**config.mk**
```make
export PLATFORM = ihp-sg13g2
export DESIGN_NAME = write_back_ctrl
export DESIGN_NICKNAME = d
export VERILOG_FILES = /design/src/rtl/wb_pkg.sv /design/src/rtl/wb_stack_ptr.sv /design/src/rtl/write_back_ctrl.sv
export SDC_FILE = /design/constraint.sdc
export NUM_CORES = 1
export LEC_CHECK = 0
export BUFFER_PORTS_ARGS = -buffer_cell sg13g2_buf_2
export CORE_MARGIN = 22
export CORE_UTILIZATION = 44
export DETAILED_ROUTE_END_ITERATION = 16
export PLACE_DENSITY = 0.77
export SETUP_SLACK_MARGIN = 0.3
export SYNTH_ARGS = -nofsm -noshare
export SYNTH_HDL_FRONTEND = slang
export SYNTH_HIERARCHICAL = 1
export SYNTH_SLANG_ARGS = --single-unit
```
**constraint.sdc**
```tcl
create_clock -name clk -period 1 [get_ports clk]
set_clock_uncertainty 0.1 [all_clocks]
set_input_delay 0.3 -clock clk [delete_from_list [all_inputs] [get_ports clk]]
set_output_delay 0.3 -clock clk [all_outputs]
set_load 0.01 [all_outputs]
```
**src/rtl/wb_pkg.sv**
```systemverilog
// wb_pkg: shared state-word field offsets, mask bit indices and termination-cause codes.
package wb_pkg;
  localparam int DONE_BIT = 0;
  localparam int PARENT_LSB = 1;
  localparam int MASK_DONE = 0;
  localparam int MASK_PARENT = 1;
  localparam int MASK_POS = 2;
  localparam logic [1:0] TC_NONE = 2'd0;
  localparam logic [1:0] TC_Z = 2'd1;
  localparam logic [1:0] TC_I = 2'd2;
  localparam logic [1:0] TC_DONE = 2'd3;
endpackage

```
**src/rtl/wb_stack_ptr.sv**
```systemverilog
// wb_stack_ptr: frame stack pointer with synchronous clear, full detection and sticky overflow.
module wb_stack_ptr #(
  parameter int ADDR_W = 12,
  parameter int STACK_DEPTH = 4096,
  parameter int SP_INIT = 1
) (
  input  logic              clk,
  input  logic              rst_n,
  input  logic              clr,
  input  logic              inc,
  input  logic              ovf_set,
  output logic [ADDR_W:0]   sp,
  output logic              full,
  output logic              ovf
);
  logic [ADDR_W:0] sp_q, sp_d;
  logic ovf_q;
  // clear takes priority over a same-cycle push increment
  assign sp_d = clr ? (ADDR_W+1)'(SP_INIT) : inc ? sp_q + (ADDR_W+1)'(1) : sp_q;
  assign sp = sp_q;
  assign full = sp_q >= (ADDR_W+1)'(STACK_DEPTH);
  assign ovf = ovf_q;
  always_ff @(posedge clk) begin
    if (!rst_n) begin
      sp_q <= (ADDR_W+1)'(SP_INIT);
      ovf_q <= 1'b0;
    end else begin
      sp_q <= sp_d;
      ovf_q <= ovf_q | ovf_set;
    end
  end
endmodule

```
**src/rtl/write_back_ctrl.sv**
```systemverilog
// write_back_ctrl: registered write-back stage producing masked state writes and frame pushes.
// Optional counters stat_calls/stat_terms/stat_drops under WRITE_BACK_CTRL_STATS_EN.
module write_back_ctrl
  import wb_pkg::*;
#(
  parameter int ADDR_W = 12,
  parameter int VAL_W = 8,
  parameter int POS_W = 5,
  parameter int STACK_DEPTH = 4096,
  parameter int SP_INIT = 1
) (
  input  logic                      clk,
  input  logic                      rst_n,
  input  logic                      sp_clr,
  input  logic                      in_valid,
  output logic                      in_ready,
  input  logic [ADDR_W-1:0]         cur_addr,
  input  logic                      over_1,
  input  logic                      over_2,
  input  logic                      over_3,
  input  logic                      en_new_pos,
  input  logic [POS_W-1:0]          new_pos,
  input  logic                      new_call,
  input  logic [VAL_W-1:0]          i_new,
  input  logic [VAL_W-1:0]          z_new,
  input  logic [VAL_W-1:0]          k_new,
  input  logic [VAL_W-1:0]          l_new,
  output logic                      st_we,
  output logic [ADDR_W-1:0]         st_addr,
  output logic [POS_W+ADDR_W:0]     st_data,
  output logic [2:0]                st_mask,
  output logic                      push_we,
  output logic [ADDR_W-1:0]         push_addr,
  output logic [4*VAL_W-1:0]        push_rec,
  output logic [POS_W+ADDR_W:0]     push_state,
  output logic [ADDR_W:0]           sp,
  output logic [1:0]                term_cause,
  output logic                      ovf
`ifdef WRITE_BACK_CTRL_STATS_EN
  ,
  output logic [31:0]               stat_calls,
  output logic [31:0]               stat_terms,
  output logic [15:0]               stat_drops
`endif
);
  typedef enum logic {IDLE, WRITE} state_t;
  state_t state_q;
  logic st_we_q, push_we_q, full, accept, any_over, ovf_set, push_inc;
  logic [ADDR_W-1:0] st_addr_q, push_addr_q;
  logic [POS_W+ADDR_W:0] st_data_q, push_state_q;
  logic [2:0] st_mask_q;
  logic [4*VAL_W-1:0] push_rec_q;
  logic [1:0] term_cause_q;
  assign accept = state_q == IDLE && in_valid;
  assign any_over = over_1 | over_2 | over_3;
  assign ovf_set = accept && new_call && full;
  assign push_inc = state_q == WRITE && push_we_q;
  assign in_ready = state_q == IDLE;
  assign st_we = st_we_q;
  assign st_addr = st_addr_q;
  assign st_data = st_data_q;
  assign st_mask = st_mask_q;
  assign push_we = push_we_q;
  assign push_addr = push_addr_q;
  assign push_rec = push_rec_q;
  assign push_state = push_state_q;
  assign term_cause = term_cause_q;
  wb_stack_ptr #(.ADDR_W(ADDR_W), .STACK_DEPTH(STACK_DEPTH), .SP_INIT(SP_INIT)) u_sp (
    .clk(clk), .rst_n(rst_n), .clr(sp_clr), .inc(push_inc), .ovf_set(ovf_set),
    .sp(sp), .full(full), .ovf(ovf)
  );
  always_ff @(posedge clk) begin
    if (!rst_n) begin
      state_q <= IDLE;
      st_we_q <= 1'b0;
      st_addr_q <= '0;
      st_data_q <= '0;
      st_mask_q <= '0;
      push_we_q <= 1'b0;
      push_addr_q <= '0;
      push_rec_q <= '0;
      push_state_q <= '0;
      term_cause_q <= TC_NONE;
    end else if (accept) begin
      state_q <= WRITE;
      st_we_q <= any_over | en_new_pos;
      st_addr_q <= cur_addr;
      st_data_q <= '0;
      st_data_q[DONE_BIT] <= any_over;
      st_data_q[ADDR_W+1 +: POS_W] <= en_new_pos ? new_pos : '0;
      st_mask_q[MASK_DONE] <= any_over;
      st_mask_q[MASK_PARENT] <= 1'b0;
      st_mask_q[MASK_POS] <= en_new_pos;
      push_we_q <= new_call && !full;
      push_addr_q <= sp[ADDR_W-1:0];
      push_rec_q <= {i_new, z_new, k_new, l_new};
      push_state_q <= '0;
      push_state_q[PARENT_LSB +: ADDR_W] <= cur_addr;
      if (any_over) term_cause_q <= over_1 ? TC_Z : over_2 ? TC_I : TC_DONE;
    end else begin
      state_q <= IDLE;
      st_we_q <= 1'b0;
      push_we_q <= 1'b0;
    end
  end
`ifdef WRITE_BACK_CTRL_STATS_EN
  logic [31:0] calls_q, terms_q;
  logic [15:0] drops_q;
  assign stat_calls = calls_q;
  assign stat_terms = terms_q;
  assign stat_drops = drops_q;
  always_ff @(posedge clk) begin
    if (!rst_n) begin
      calls_q <= '0;
      terms_q <= '0;
      drops_q <= '0;
    end else begin
      if (push_inc && calls_q != '1) calls_q <= calls_q + 32'd1;
      if (state_q == WRITE && st_mask_q[MASK_DONE] && terms_q != '1) terms_q <= terms_q + 32'd1;
      if (ovf_set && drops_q != '1) drops_q <= drops_q + 16'd1;
    end
  end
`endif
endmodule

```
==> results of run 1 <==
## layer usage
layer | vias up | global-route usage [%]
Metal4 | 0 | 0.6565
Metal5 | - | 0
Metal3 | 147 | 12.89
Metal2 | 1994 | 28.66
Metal1 | 2076 | -
## cell type report
type / instances / area, µm²
Tie cell: 101 / 733.0
Fill cell: 397 / 1874
Inverter: 13 / 78.02
Sequential cell: 82 / 4093
Timing Repair Buffer: 343 / 4904
Multi-Input combinational cell: 252 / 2887
Clock buffer: 17 / 391.9
Clock inverter: 14 / 76.20
## power by group through the flow
stage / sequential, mW / combinational, mW / clock, mW
5_1_grt: 4.66 / 1.24 / 2.36
6_report: 4.66 / 1.17 / 2.20
3_5_place_dp: 4.66 / 0.637 / 0
4_1_cts: 4.64 / 0.979 / 2.19
2_1_floorplan: 4.68 / 0.352 / 0
3_3_place_gp: 4.66 / 0.624 / 0
## state kept, by name (all words and copies together) (netlist names)
name        count
push_addr      12
push_rec       32
push_state     12
push_we         1
st_data         6
st_mask         1
st_we           1
state_q         1
term_cause      2
u_sp/ovf        1
u_sp/sp        13
## worst register-to-register path: stages, from the launching register on
cell      delay (ns)
dfrbpq_2        0.21
buf_8           0.09
buf_8           0.07
nor2b_2         0.09
buf_8           0.14
buf_16          0.09
o21ai_1         0.05
a221oi_1        0.19
## stage by stage
step                      setup TNS [ns]  worst slack (ns)  hold slack [ns]  area [µm²]  cells
after floorplan                  -0.6144           -0.1265           0.1745        7922    504
after global placement            -5.541           -0.1040           0.1810        9368    667
after detailed placement          -6.513           -0.1234           0.1850        9368    667
after CTS                         -5.277           -0.1212          0.01243       12260    791
after global routing              -16.03           -0.2446        0.0006165       13160    822
final                             -8.295           -0.1791          0.02718       13160    822
## final timing paths
kind / end / cells past startpoint
setup reg to reg: term_cause[0] / 7
hold / removal: push_state[9] / 3
setup / recovery: term_cause[0] / 7
hold reg to reg: push_rec[11] / 2
## layout by cell type, fill, tap and decap left out, types with 3 or more instances in the layout
master,synthesis,final
buf_1,40,114
buf_8,3,113
buf_2,0,109
nand2_2,1,92
tiehi,2,82
a21oi_2,0,60
dfrbpq_2,0,42
dfrbpq_1,82,40
nand2_1,122,31
inv_1,13,25
tielo,1,19
buf_16,0,15
nor2_1,11,10
o21ai_1,7,7
a21oi_1,67,7
buf_4,13,7
nand3_1,6,6
mux2_1,6,6
and2_1,5,5
nor3_2,0,5
nand4_1,3,3
## what timing repair did
action,4_1_cts,5_1_grt
cloned,0,0
pin swaps,75,50
hold endpoints to repair,0,2
gates resized for setup,227,78
setup endpoints to repair,177,177
setup buffers,93,29
hold buffers,0,2
## cells by family after synthesis
family                 count (synthesis)  synth area share (%)
flip-flops                            82                 58.88
multiplexers                           6                 1.596
AO/OA/AOI/OAI                         77                 10.45
other                                  3                0.3191
buffers and inverters                 69                 9.096
AND/OR/NAND/NOR                      166                 19.02
XOR/XNOR                               3                0.6383
==> results.toml, run 1 <==
[grt]
antenna_found_initial = 0
grt_pass1_wl_um = 31230
track_usage_pct = 10.05
grt_overflow = 0
grt_start_max_net_pins = 17
grt_pass1_vias = 4155

[critical_path]
crit_arrival_ns = 1.26
r2r_slack_ns = -0.18
startpoint = "state_q"
cp_top_family = "buffers and inverters"
worstSetupPathType = "reg -> reg"
reg2reg_from = "state_q"
worstPathMaxFanout = 8
path_cells = "buf_8 > buf_8 > nor2b_2 > buf_8 > buf_16 > o21ai_1 > a221oi_1"
critPathSlowestCell = "dfrbpq_2"
slowest_delay_ns = 0.21
path_common_cell = "buf_8"
startpoint_type = "flop"
end_kind = "flop"
required_ns = 1.08
crit_buf_inv = 4

[final_layout]
n_antenna_cell = 0
finish.utilization_pct = 87.54
drive_gt1_share_pct = 54.99
layout.nets = 868
syn2layout_area_growth_pct = 92.95

[detailed_routing]
metal3_length_um = 8670
wirelength_metal2_um = 14080
wl_metal4_um = 1106
drc_errors = 0
vias_per_cell = 5.130
num_vias = 4217
dr.pass1.iters = 4
routed_wl_um = 23850
drtIter0Drc = 267
drtAntennaViolNets = 0
post_drt_wl_per_cell_um = 29.02
top_layer = "Metal4"

[timing]
tightest_slew_ns = 0.2413
final_hold_viol_count = 0
relSlewSlack_pct = 90.38
rsz0062_at_grt = "yes"
fin_crit_ns = 1.179
period_share_pct = 117.9
worst_slack_ns = -0.1791
setup_viol = 177
fmax_mhz = 848.1
drv_fanout = 1
slew_violations = 0

[die]
die_h_um = 168.5
rows = 32
io_pins = 172
start_util_pct = 45.37
core_area_um2 = 15040
n_tap_cell = 0
die_area_um2 = 28400
die_x_um = 168.5

[run]
maxCapViolCount = 0

[status]
failed_checks = "fanout limit, setup timing"
outcome = "finished with violations"

[clocking]
root_buffer = "buf_4"
h-tree-depth = 4
clock_latency_ns = 0.34
clk_pin_slew_worst_paths_ns = 0.04
cts_buffers = 17
cts_tree = "done"
cts_buffer_depth = 2
cts.sinks = 82

[pwr]
p_int_mw = 6.504
p_sw_mw = 1.523
combinationalPowerShare_pct = 14.5
power_frac_clock_pct = 27.5
leakagePower_nw = 295.3
p_total_mw = 8.027
irDropWorstVdd_mv = 10.25
p_per_area_nw_per_um2 = 609.8
power.share.switching_pct = 18.97
sequentialPowerShare_pct = 58.0

[synth]
ys_types = 29
mappedNetlistArea_um2 = 6822
synth-seq-cells = 82
syn_inst = 406
yosysMostFrequentCell = "nand2_1"
yosysWarnings = 4
synth_top_area_share_pct = 58.88
synthTopCellsByArea = "dfrbpq_1, nand2_1, a21oi_1"
synth-main-ff-cell = "dfrbpq_1"
synthTopCellsByCount = "nand2_1, dfrbpq_1, a21oi_1, buf_1"
synth_seq_area_share_pct = 58.88
synth_top_area_cell = "dfrbpq_1"
synth_area_per_cell_um2 = 16.80

[placed_design]
gp_congestion = 0.5660
io_buffer_count = 152
place_hpwl_um = 13590

[min_path]
hold_path_class = "in -> reg"
hold_start = "cur_addr[8]"
Power figures use the tool's default switching activity.
==> inputs of run 2 (changes only) <==
--- a/config.mk
+++ b/config.mk
@@ -6,6 +6,7 @@
 export NUM_CORES = 1
 export LEC_CHECK = 0
 export BUFFER_PORTS_ARGS = -buffer_cell sg13g2_buf_2
+export CAP_MARGIN = 20
 export CORE_MARGIN = 22
 export CORE_UTILIZATION = 44
 export DETAILED_ROUTE_END_ITERATION = 16
==> constraint.sdc (replaced) <==
create_clock -name clk -period 1 [get_ports clk]
set_clock_uncertainty 0.1 [all_clocks]
set_input_delay 0.2 -clock clk [delete_from_list [all_inputs] [get_ports clk]]
set_output_delay 0.2 -clock clk [all_outputs]
set_load 0.01 [all_outputs]
==> run 2 against run 1 <==
Against the previous run: the run still ends with fanout limit, setup timing unresolved; register-to-register slack worse by 0.07 ns; setup slack lost 0.068 ns; cell area rose by 7.6%; count of clock-buffer cells in the layout increased by 1; critical path type unchanged; largest cell class unchanged; highest routed layer is now Metal5.
==> results.toml, run 2 (synthesis gave the netlist of run 1 again) <==
[critical_path]
startpoint_type = "flop"
critPathSlowestCell = "dfrbpq_2"
worstPathMaxFanout = 5
path_common_cell = "buf_8"
crit_arrival_ns = 1.36
r2r_slack_ns = -0.25
path_cells = "and2_2 > nand4_1 > buf_4 > buf_8 > buf_8 > o21ai_1 > a21oi_1"
slowest_delay_ns = 0.20
end_kind = "flop"
required_ns = 1.11
worstSetupPathType = "reg -> reg"

[timing]
setup_viol = 86
drv_fanout = 1
fmax_mhz = 801.7
final_hold_viol_count = 0
slew_violations = 0
fin_crit_ns = 1.247
tightest_slew_ns = 0.2921
worst_slack_ns = -0.2473
rsz0062_at_grt = "yes"
relSlewSlack_pct = 88.35
period_share_pct = 124.7
setup_tns_ns = -7.409

[die]
die_area_um2 = 28400
io_pins = 172
die_x_um = 168.5
n_tap_cell = 0
rows = 32
die_h_um = 168.5
start_util_pct = 45.37
core_area_um2 = 15040

[final_layout]
layout_commonest_cell = "buf_1"
largest_register_ffs = 32
stdcell_count = 863
drive_gt1_share_pct = 54.11
finish.utilization_pct = 94.20
most-common-layout-cells = "buf_1, buf_8, nand2_2"
layout.nets = 908
nFillCells = 281
syn2layout_area_growth_pct = 107.6
n_antenna_cell = 0

[detailed_routing]
routed_wl_um = 31100
vias_per_cell = 5.898
drc_errors = 0
num_vias = 5090
post_drt_wl_per_cell_um = 36.03
dr.pass1.iters = 4
drtAntennaViolNets = 0
wl_metal4_um = 3291
metal3_length_um = 11060
top_layer = "Metal5"
drtIter0Drc = 430
wirelength_metal2_um = 16690

[placed_design]
place_hpwl_um = 13650
place_worst_setup_slack_ns = -0.1336
gp_congestion = 0.5745
dp.cells = 666
io_buffer_count = 152

[status]
outcome = "finished with violations"
failed_checks = "fanout limit, setup timing"

[grt]
grt_pass1_wl_um = 35420
antenna_found_initial = 0
grt_pass1_vias = 4432
grt_overflow = 0
grt_start_max_net_pins = 17
track_usage_pct = 11.45

[pwr]
leakagePower_nw = 267.6
p_total_mw = 8.382
p_per_area_nw_per_um2 = 591.7
irDropWorstVdd_mv = 22.61

[clocking]
clock_latency_ns = 0.33
cts_tree = "done"
cts_buffers = 17
clk_pin_slew_worst_paths_ns = 0.04
h-tree-depth = 4
cts.sinks = 82
root_buffer = "buf_4"
cts_buffer_depth = 2

[min_path]
hold_path_class = "in -> reg"

[run]
maxCapViolCount = 0
==> run 2: cell type report <==
cell class	count	area, µm²	area share, %
sequential	82	4124	29.11
inverter	13	70.76	0.4996
clock inverter	14	76.20	0.5380
multi-input combinational	252	2928	20.67
tie	101	733.0	5.175
clock buffer	18	399.2	2.818
timing repair buffer	383	5833	41.18
==> run 2: critical path: cells and delay by family (launching register included) <==
family	cells	cell delay, ns
compound gates	2	0.21
flops	1	0.20
buf+inv	3	0.32
simple gates	2	0.30
==> run 2: what timing repair did <==
action	CTS	global route
setup buffers	76	35
hold buffers	53	1
endpoints found under the hold margin	57	2
gates cloned	0	0
gates resized for setup	247	100
pin swaps	70	34
setup endpoints to repair	177	177
==> run 2: metrics by stage <==
step | area, µm² | hold WS, ns
floorplan | 7976 | 0.1745
global placement | 9272 | 0.1828
detailed placement | 9272 | 0.1884
CTS | 13190 | -0.01731
global route | 14170 | 0.006035
finish | 14170 | 0.007414
==> run 2: path summary, 6_finish.rpt <==
kind,from,end,cells past startpoint
worst max-delay path,push_we,u_sp/sp[7],7
worst min-delay path,over_3,term_cause[0],3
worst max register to register,push_we,u_sp/sp[7],7
worst min register to register,st_data[0],st_data[0],2
==> run 2: routing by layer <==
layer,track usage [%],up-vias
Metal1,-,2162
Metal2,32.78,2524
Metal3,14.55,399
Metal4,0.8167,5
Metal5,0,-
==> run 2: where the power goes <==
group / total [mW] / switching [mW] / internal (mW)
registers: 4.69 / 0.0798 / 4.61
clock network: 2.30 / 1.04 / 1.26
logic: 1.40 / 0.601 / 0.796
total: 8.38 / 1.72 / 6.66
==> inputs of run 3 (changes only) <==
--- a/config.mk
+++ b/config.mk
@@ -10,9 +10,9 @@
 export CORE_MARGIN = 22
 export CORE_UTILIZATION = 44
 export DETAILED_ROUTE_END_ITERATION = 16
-export PLACE_DENSITY = 0.77
+export HOLD_SLACK_MARGIN = 0.15
+export PLACE_DENSITY = 0.78
 export SETUP_SLACK_MARGIN = 0.3
 export SYNTH_ARGS = -nofsm -noshare
 export SYNTH_HDL_FRONTEND = slang
-export SYNTH_HIERARCHICAL = 1
 export SYNTH_SLANG_ARGS = --single-unit
==> run 3 against run 2 <==
Against the previous run: the run now fails in global routing (5_1_grt); synthesized cell count unchanged; area after synthesis is 1.4% lower.
==> results.toml, run 3 <==
[clocking]
h-tree-depth = 4
cts_buffers = 17
cts.sinks = 82
cts_buffer_depth = 2
root_buffer = "buf_4"

[synth]
synth-seq-cells = 82
ys_types = 26
synth_seq_area_share_pct = 59.74
synthTopCellsByCount = "nand2_1, dfrbpq_1, a21oi_1, buf_1, nor2_1"
synth_top_area_cell = "dfrbpq_1"
synthTopCellsByArea = "dfrbpq_1, nand2_1, a21oi_1"
synth-main-ff-cell = "dfrbpq_1"
syn_inst = 406
mappedNetlistArea_um2 = 6724
synth_top_area_share_pct = 59.74
yosysMostFrequentCell = "nand2_1"
yosysWarnings = 1
synth_area_per_cell_um2 = 16.56

[placed_design]
place_hpwl_um = 13820
gp_congestion = 0.5993
io_buffer_count = 152
dp.cells = 664
place_area_um2 = 9370

[grt]
grt_start_max_net_pins = 17
antenna_found_initial = 0

[timing]
grt_worst_setup_endpoint = "u_sp.sp[12]$_SDFFE_PP0P_/D"
timing.worst_endpoint.kind = "register data pin"

[die]
die_x_um = 167.6
die_h_um = 167.6
rows = 32
start_util_pct = 45.06
io_pins = 172

[status]
first-error = "[ERROR DPL-0033] detailed placement checks failed during check placement."
lastStage = "global routing (5_1_grt)"
outcome = "aborted with a tool error"
[run 3: cells by family after synthesis]
kind of cell | synth area share (%)
AOI/OAI and AO/OA | 10.39
xor gates and xnor gates | 0.4317
buffers and inverters | 7.016
DFF | 59.74
muxes | 1.889
other | 0.2159
and+or+nand+nor | 20.32
[run 3: through the flow]
stage | setup slack (ns) | utilization (%)
detailed placement | -0.2903 | 62.79
floorplan | -0.06660 | -
CTS | -0.009646 | 91.42
global placement | -0.002183 | 62.74
[run 3: what timing repair did]
item                                    CTS
hold buffers                             50
pin swaps                                94
setup buffers                            73
cloned                                    0
resized for setup                       319
endpoints found under the setup margin  177
endpoints found under the hold margin    67
==> inputs of run 4 (changes only) <==
--- a/config.mk
+++ b/config.mk
@@ -8,11 +8,9 @@
 export BUFFER_PORTS_ARGS = -buffer_cell sg13g2_buf_2
 export CAP_MARGIN = 20
 export CORE_MARGIN = 22
-export CORE_UTILIZATION = 44
+export CORE_UTILIZATION = 30
 export DETAILED_ROUTE_END_ITERATION = 16
-export HOLD_SLACK_MARGIN = 0.15
-export PLACE_DENSITY = 0.78
-export SETUP_SLACK_MARGIN = 0.3
+export PLACE_DENSITY_LB_ADDON = 0.15
 export SYNTH_ARGS = -nofsm -noshare
 export SYNTH_HDL_FRONTEND = slang
 export SYNTH_SLANG_ARGS = --single-unit
==> constraint.sdc (replaced) <==
create_clock -name clk -period 1.3 [get_ports clk]
set_clock_uncertainty 0.1 [all_clocks]
set_input_delay 0.26 -clock clk [delete_from_list [all_inputs] [get_ports clk]]
set_output_delay 0.26 -clock clk [all_outputs]
set_load 0.01 [all_outputs]
==> run 4 against run 3 <==
Against the previous run: the flow now finishes, with violations (fanout limit); synthesized cell count did not move; area after synthesis stayed put.
==> results.toml, run 4 <==
[synth]
syn_inst = 406
synth-main-ff-cell = "dfrbpq_1"
synth_top_area_share_pct = 59.74
yosysMostFrequentCell = "nand2_1"
synth_area_per_cell_um2 = 16.56
synthTopCellsByCount = "nand2_1, dfrbpq_1, a21oi_1, buf_1, nor2_1"
mappedNetlistArea_um2 = 6724
synth-seq-cells = 82
synth_seq_area_share_pct = 59.74
synth_top_area_cell = "dfrbpq_1"
synthTopCellsByArea = "dfrbpq_1, nand2_1, a21oi_1"
yosysWarnings = 1
ys_types = 26

[final_layout]
nFillCells = 1416
most-common-layout-cells = "buf_2, nand2_1, dfrbpq_1, tiehi, a21oi_1"
regArea_um2 = 4017
layout_commonest_cell = "buf_2"
drive_gt1_share_pct = 27.62
n_antenna_cell = 0
multi_input_area_um2 = 2221
largest_register_ffs = 32
syn2layout_area_growth_pct = 43.66
layout.nets = 723
fin_area_um2 = 9660

[detailed_routing]
post_drt_wl_per_cell_um = 24.80
drtIter0Drc = 128
wirelength_metal2_um = 9274
num_vias = 3218
wl_metal4_um = 55
dr.pass1.iters = 4
vias_per_cell = 4.753
metal3_length_um = 7459
drtAntennaViolNets = 0
drc_errors = 0
routed_wl_um = 16790

[die]
die_h_um = 193.7
core_area_um2 = 22010
die_area_um2 = 37520
n_tap_cell = 0
start_util_pct = 30.55
die_x_um = 193.7
rows = 39
io_pins = 172

[clocking]
clk_pin_slew_worst_paths_ns = 0.03
ctsResizeCount = 0
h-tree-depth = 4
cts_buffers = 17
cts.sinks = 82
clock_latency_ns = 0.30
hold_buffers = 0
cts_buffer_depth = 2
cts_setup_buffers = 0
root_buffer = "buf_8"
cts_tree = "done"

[critical_path]
r2r_slack_ns = 0.13
path_cells = "nand4_1 > buf_1 > buf_1 > nor3_2 > mux2_1"
r2r-end = "u_sp.sp[6]"
crit_arrival_ns = 1.25
path_common_cell = "buf_1"
slowest_delay_ns = 0.23
startpoint_type = "flop"
required_ns = 1.38
reg2reg_from = "u_sp.sp[0]"
end_kind = "flop"
critPathSlowestCell = "dfrbpq_1"
worstPathMaxFanout = 6
worstSetupPathType = "reg -> reg"
reg2reg_depth = 5

[pwr]
irDropWorstVdd_mv = 5.155
p_total_mw = 6.700
p_per_area_nw_per_um2 = 693.6
leakagePower_nw = 814.4

[timing]
slew_violations = 0
worst_slack_ns = 0.1273
setup_tns_ns = 0
fmax_mhz = 852.7
fin_crit_ns = 1.173
tightest_slew_ns = 0.2382
setup_viol = 0
relSlewSlack_pct = 90.50
drv_fanout = 1
final_hold_viol_count = 0
period_share_pct = 90.21
rsz0062_at_grt = "no"

[placed_design]
place_worst_setup_slack_ns = 0.04777
place_area_um2 = 8818
io_buffer_count = 152
gp_congestion = 0.5451
place_hpwl_um = 13920

[min_path]
hold_path_class = "in -> reg"
min_to = "push_rec[2]"
hold_start = "l_new[2]"
whs_path_depth = 3

[run]
maxCapViolCount = 0

[grt]
antenna_found_initial = 0
track_usage_pct = 6.151
grt_overflow = 0
grt_pass1_wl_um = 25000
grt_pass1_vias = 3556
grt_start_max_net_pins = 17

[status]
outcome = "finished with violations"
failed_checks = "fanout limit"
[run 4: cell counts after synthesis]
Identical to the previous run, type by type.
[run 4: metrics by stage]
step	cells	utilization [%]	hold slack (ns)
2_1_floorplan	505	-	0.1948
3_3_place_gp	645	40.07	0.1802
3_5_place_dp	645	40.07	0.1830
4_1_cts	676	43.82	0.007177
5_1_grt	677	43.89	0.002323
6_report	677	43.89	0.02896
[run 4: layout make-up]
cell class / count / area share (%)
multi-input cells: 256 / 22.99
flip-flops and latches: 82 / 41.59
tie cells: 101 / 7.588
clock inverters: 14 / 0.7889
repair buffers: 197 / 18.73
clock buffers: 17 / 7.757
inverters: 10 / 0.5635
[run 4: how the worst max path moves through the flow]
stage | from | end | slack, ns | cells after the start
detailed placement | in_valid | push_rec[17] | 0.05 | 6
CTS | u_sp.sp[1] | u_sp.sp[6] | 0.13 | 5
finish | u_sp.sp[0] | u_sp.sp[6] | 0.13 | 5
floorplan | u_sp.sp[1] | u_sp.sp[9] | 0.22 | 4
global route | u_sp.sp[0] | u_sp.sp[6] | 0.05 | 5
global placement | in_valid | push_rec[4] | 0.09 | 6
[run 4: routing by layer]
metal / up-vias / track usage (%) / part of all wire, %
Metal5: - / 0 / 0
Metal2: 1401 / 15.51 / 55
Metal3: 22 / 9.746 / 44
Metal1: 1795 / - / -
Metal4: 0 / 0 / 0.33
[run 4: where the power goes]
part / switching (mW) / total, mW / internal (mW)
Clock: 0.851 / 2.72 / 1.87
Combinational: 0.241 / 0.417 / 0.176
Sequential: 0.0330 / 3.56 / 3.53
Total: 1.12 / 6.70 / 5.58
[run 4: worst max-delay path: cells and delay by family (launching register included)]
kind	cells	cell delay [ns]
buf+inv	2	0.31
mux	1	0.18
flops	1	0.23
simple gates	2	0.23
[run 4: cells by family (layout without fill, tap and decap cells)]
logic type,count (synthesis),count (layout),synth area share (%)
AO/OA/AOI/OAI,75,75,10.39
XOR/XNOR,2,2,0.4317
other,2,101,0.2159
multiplexers,7,7,1.889
AND/OR/NAND/NOR,172,172,20.32
buffers and inverters,66,238,7.016
flip-flops,82,82,59.74
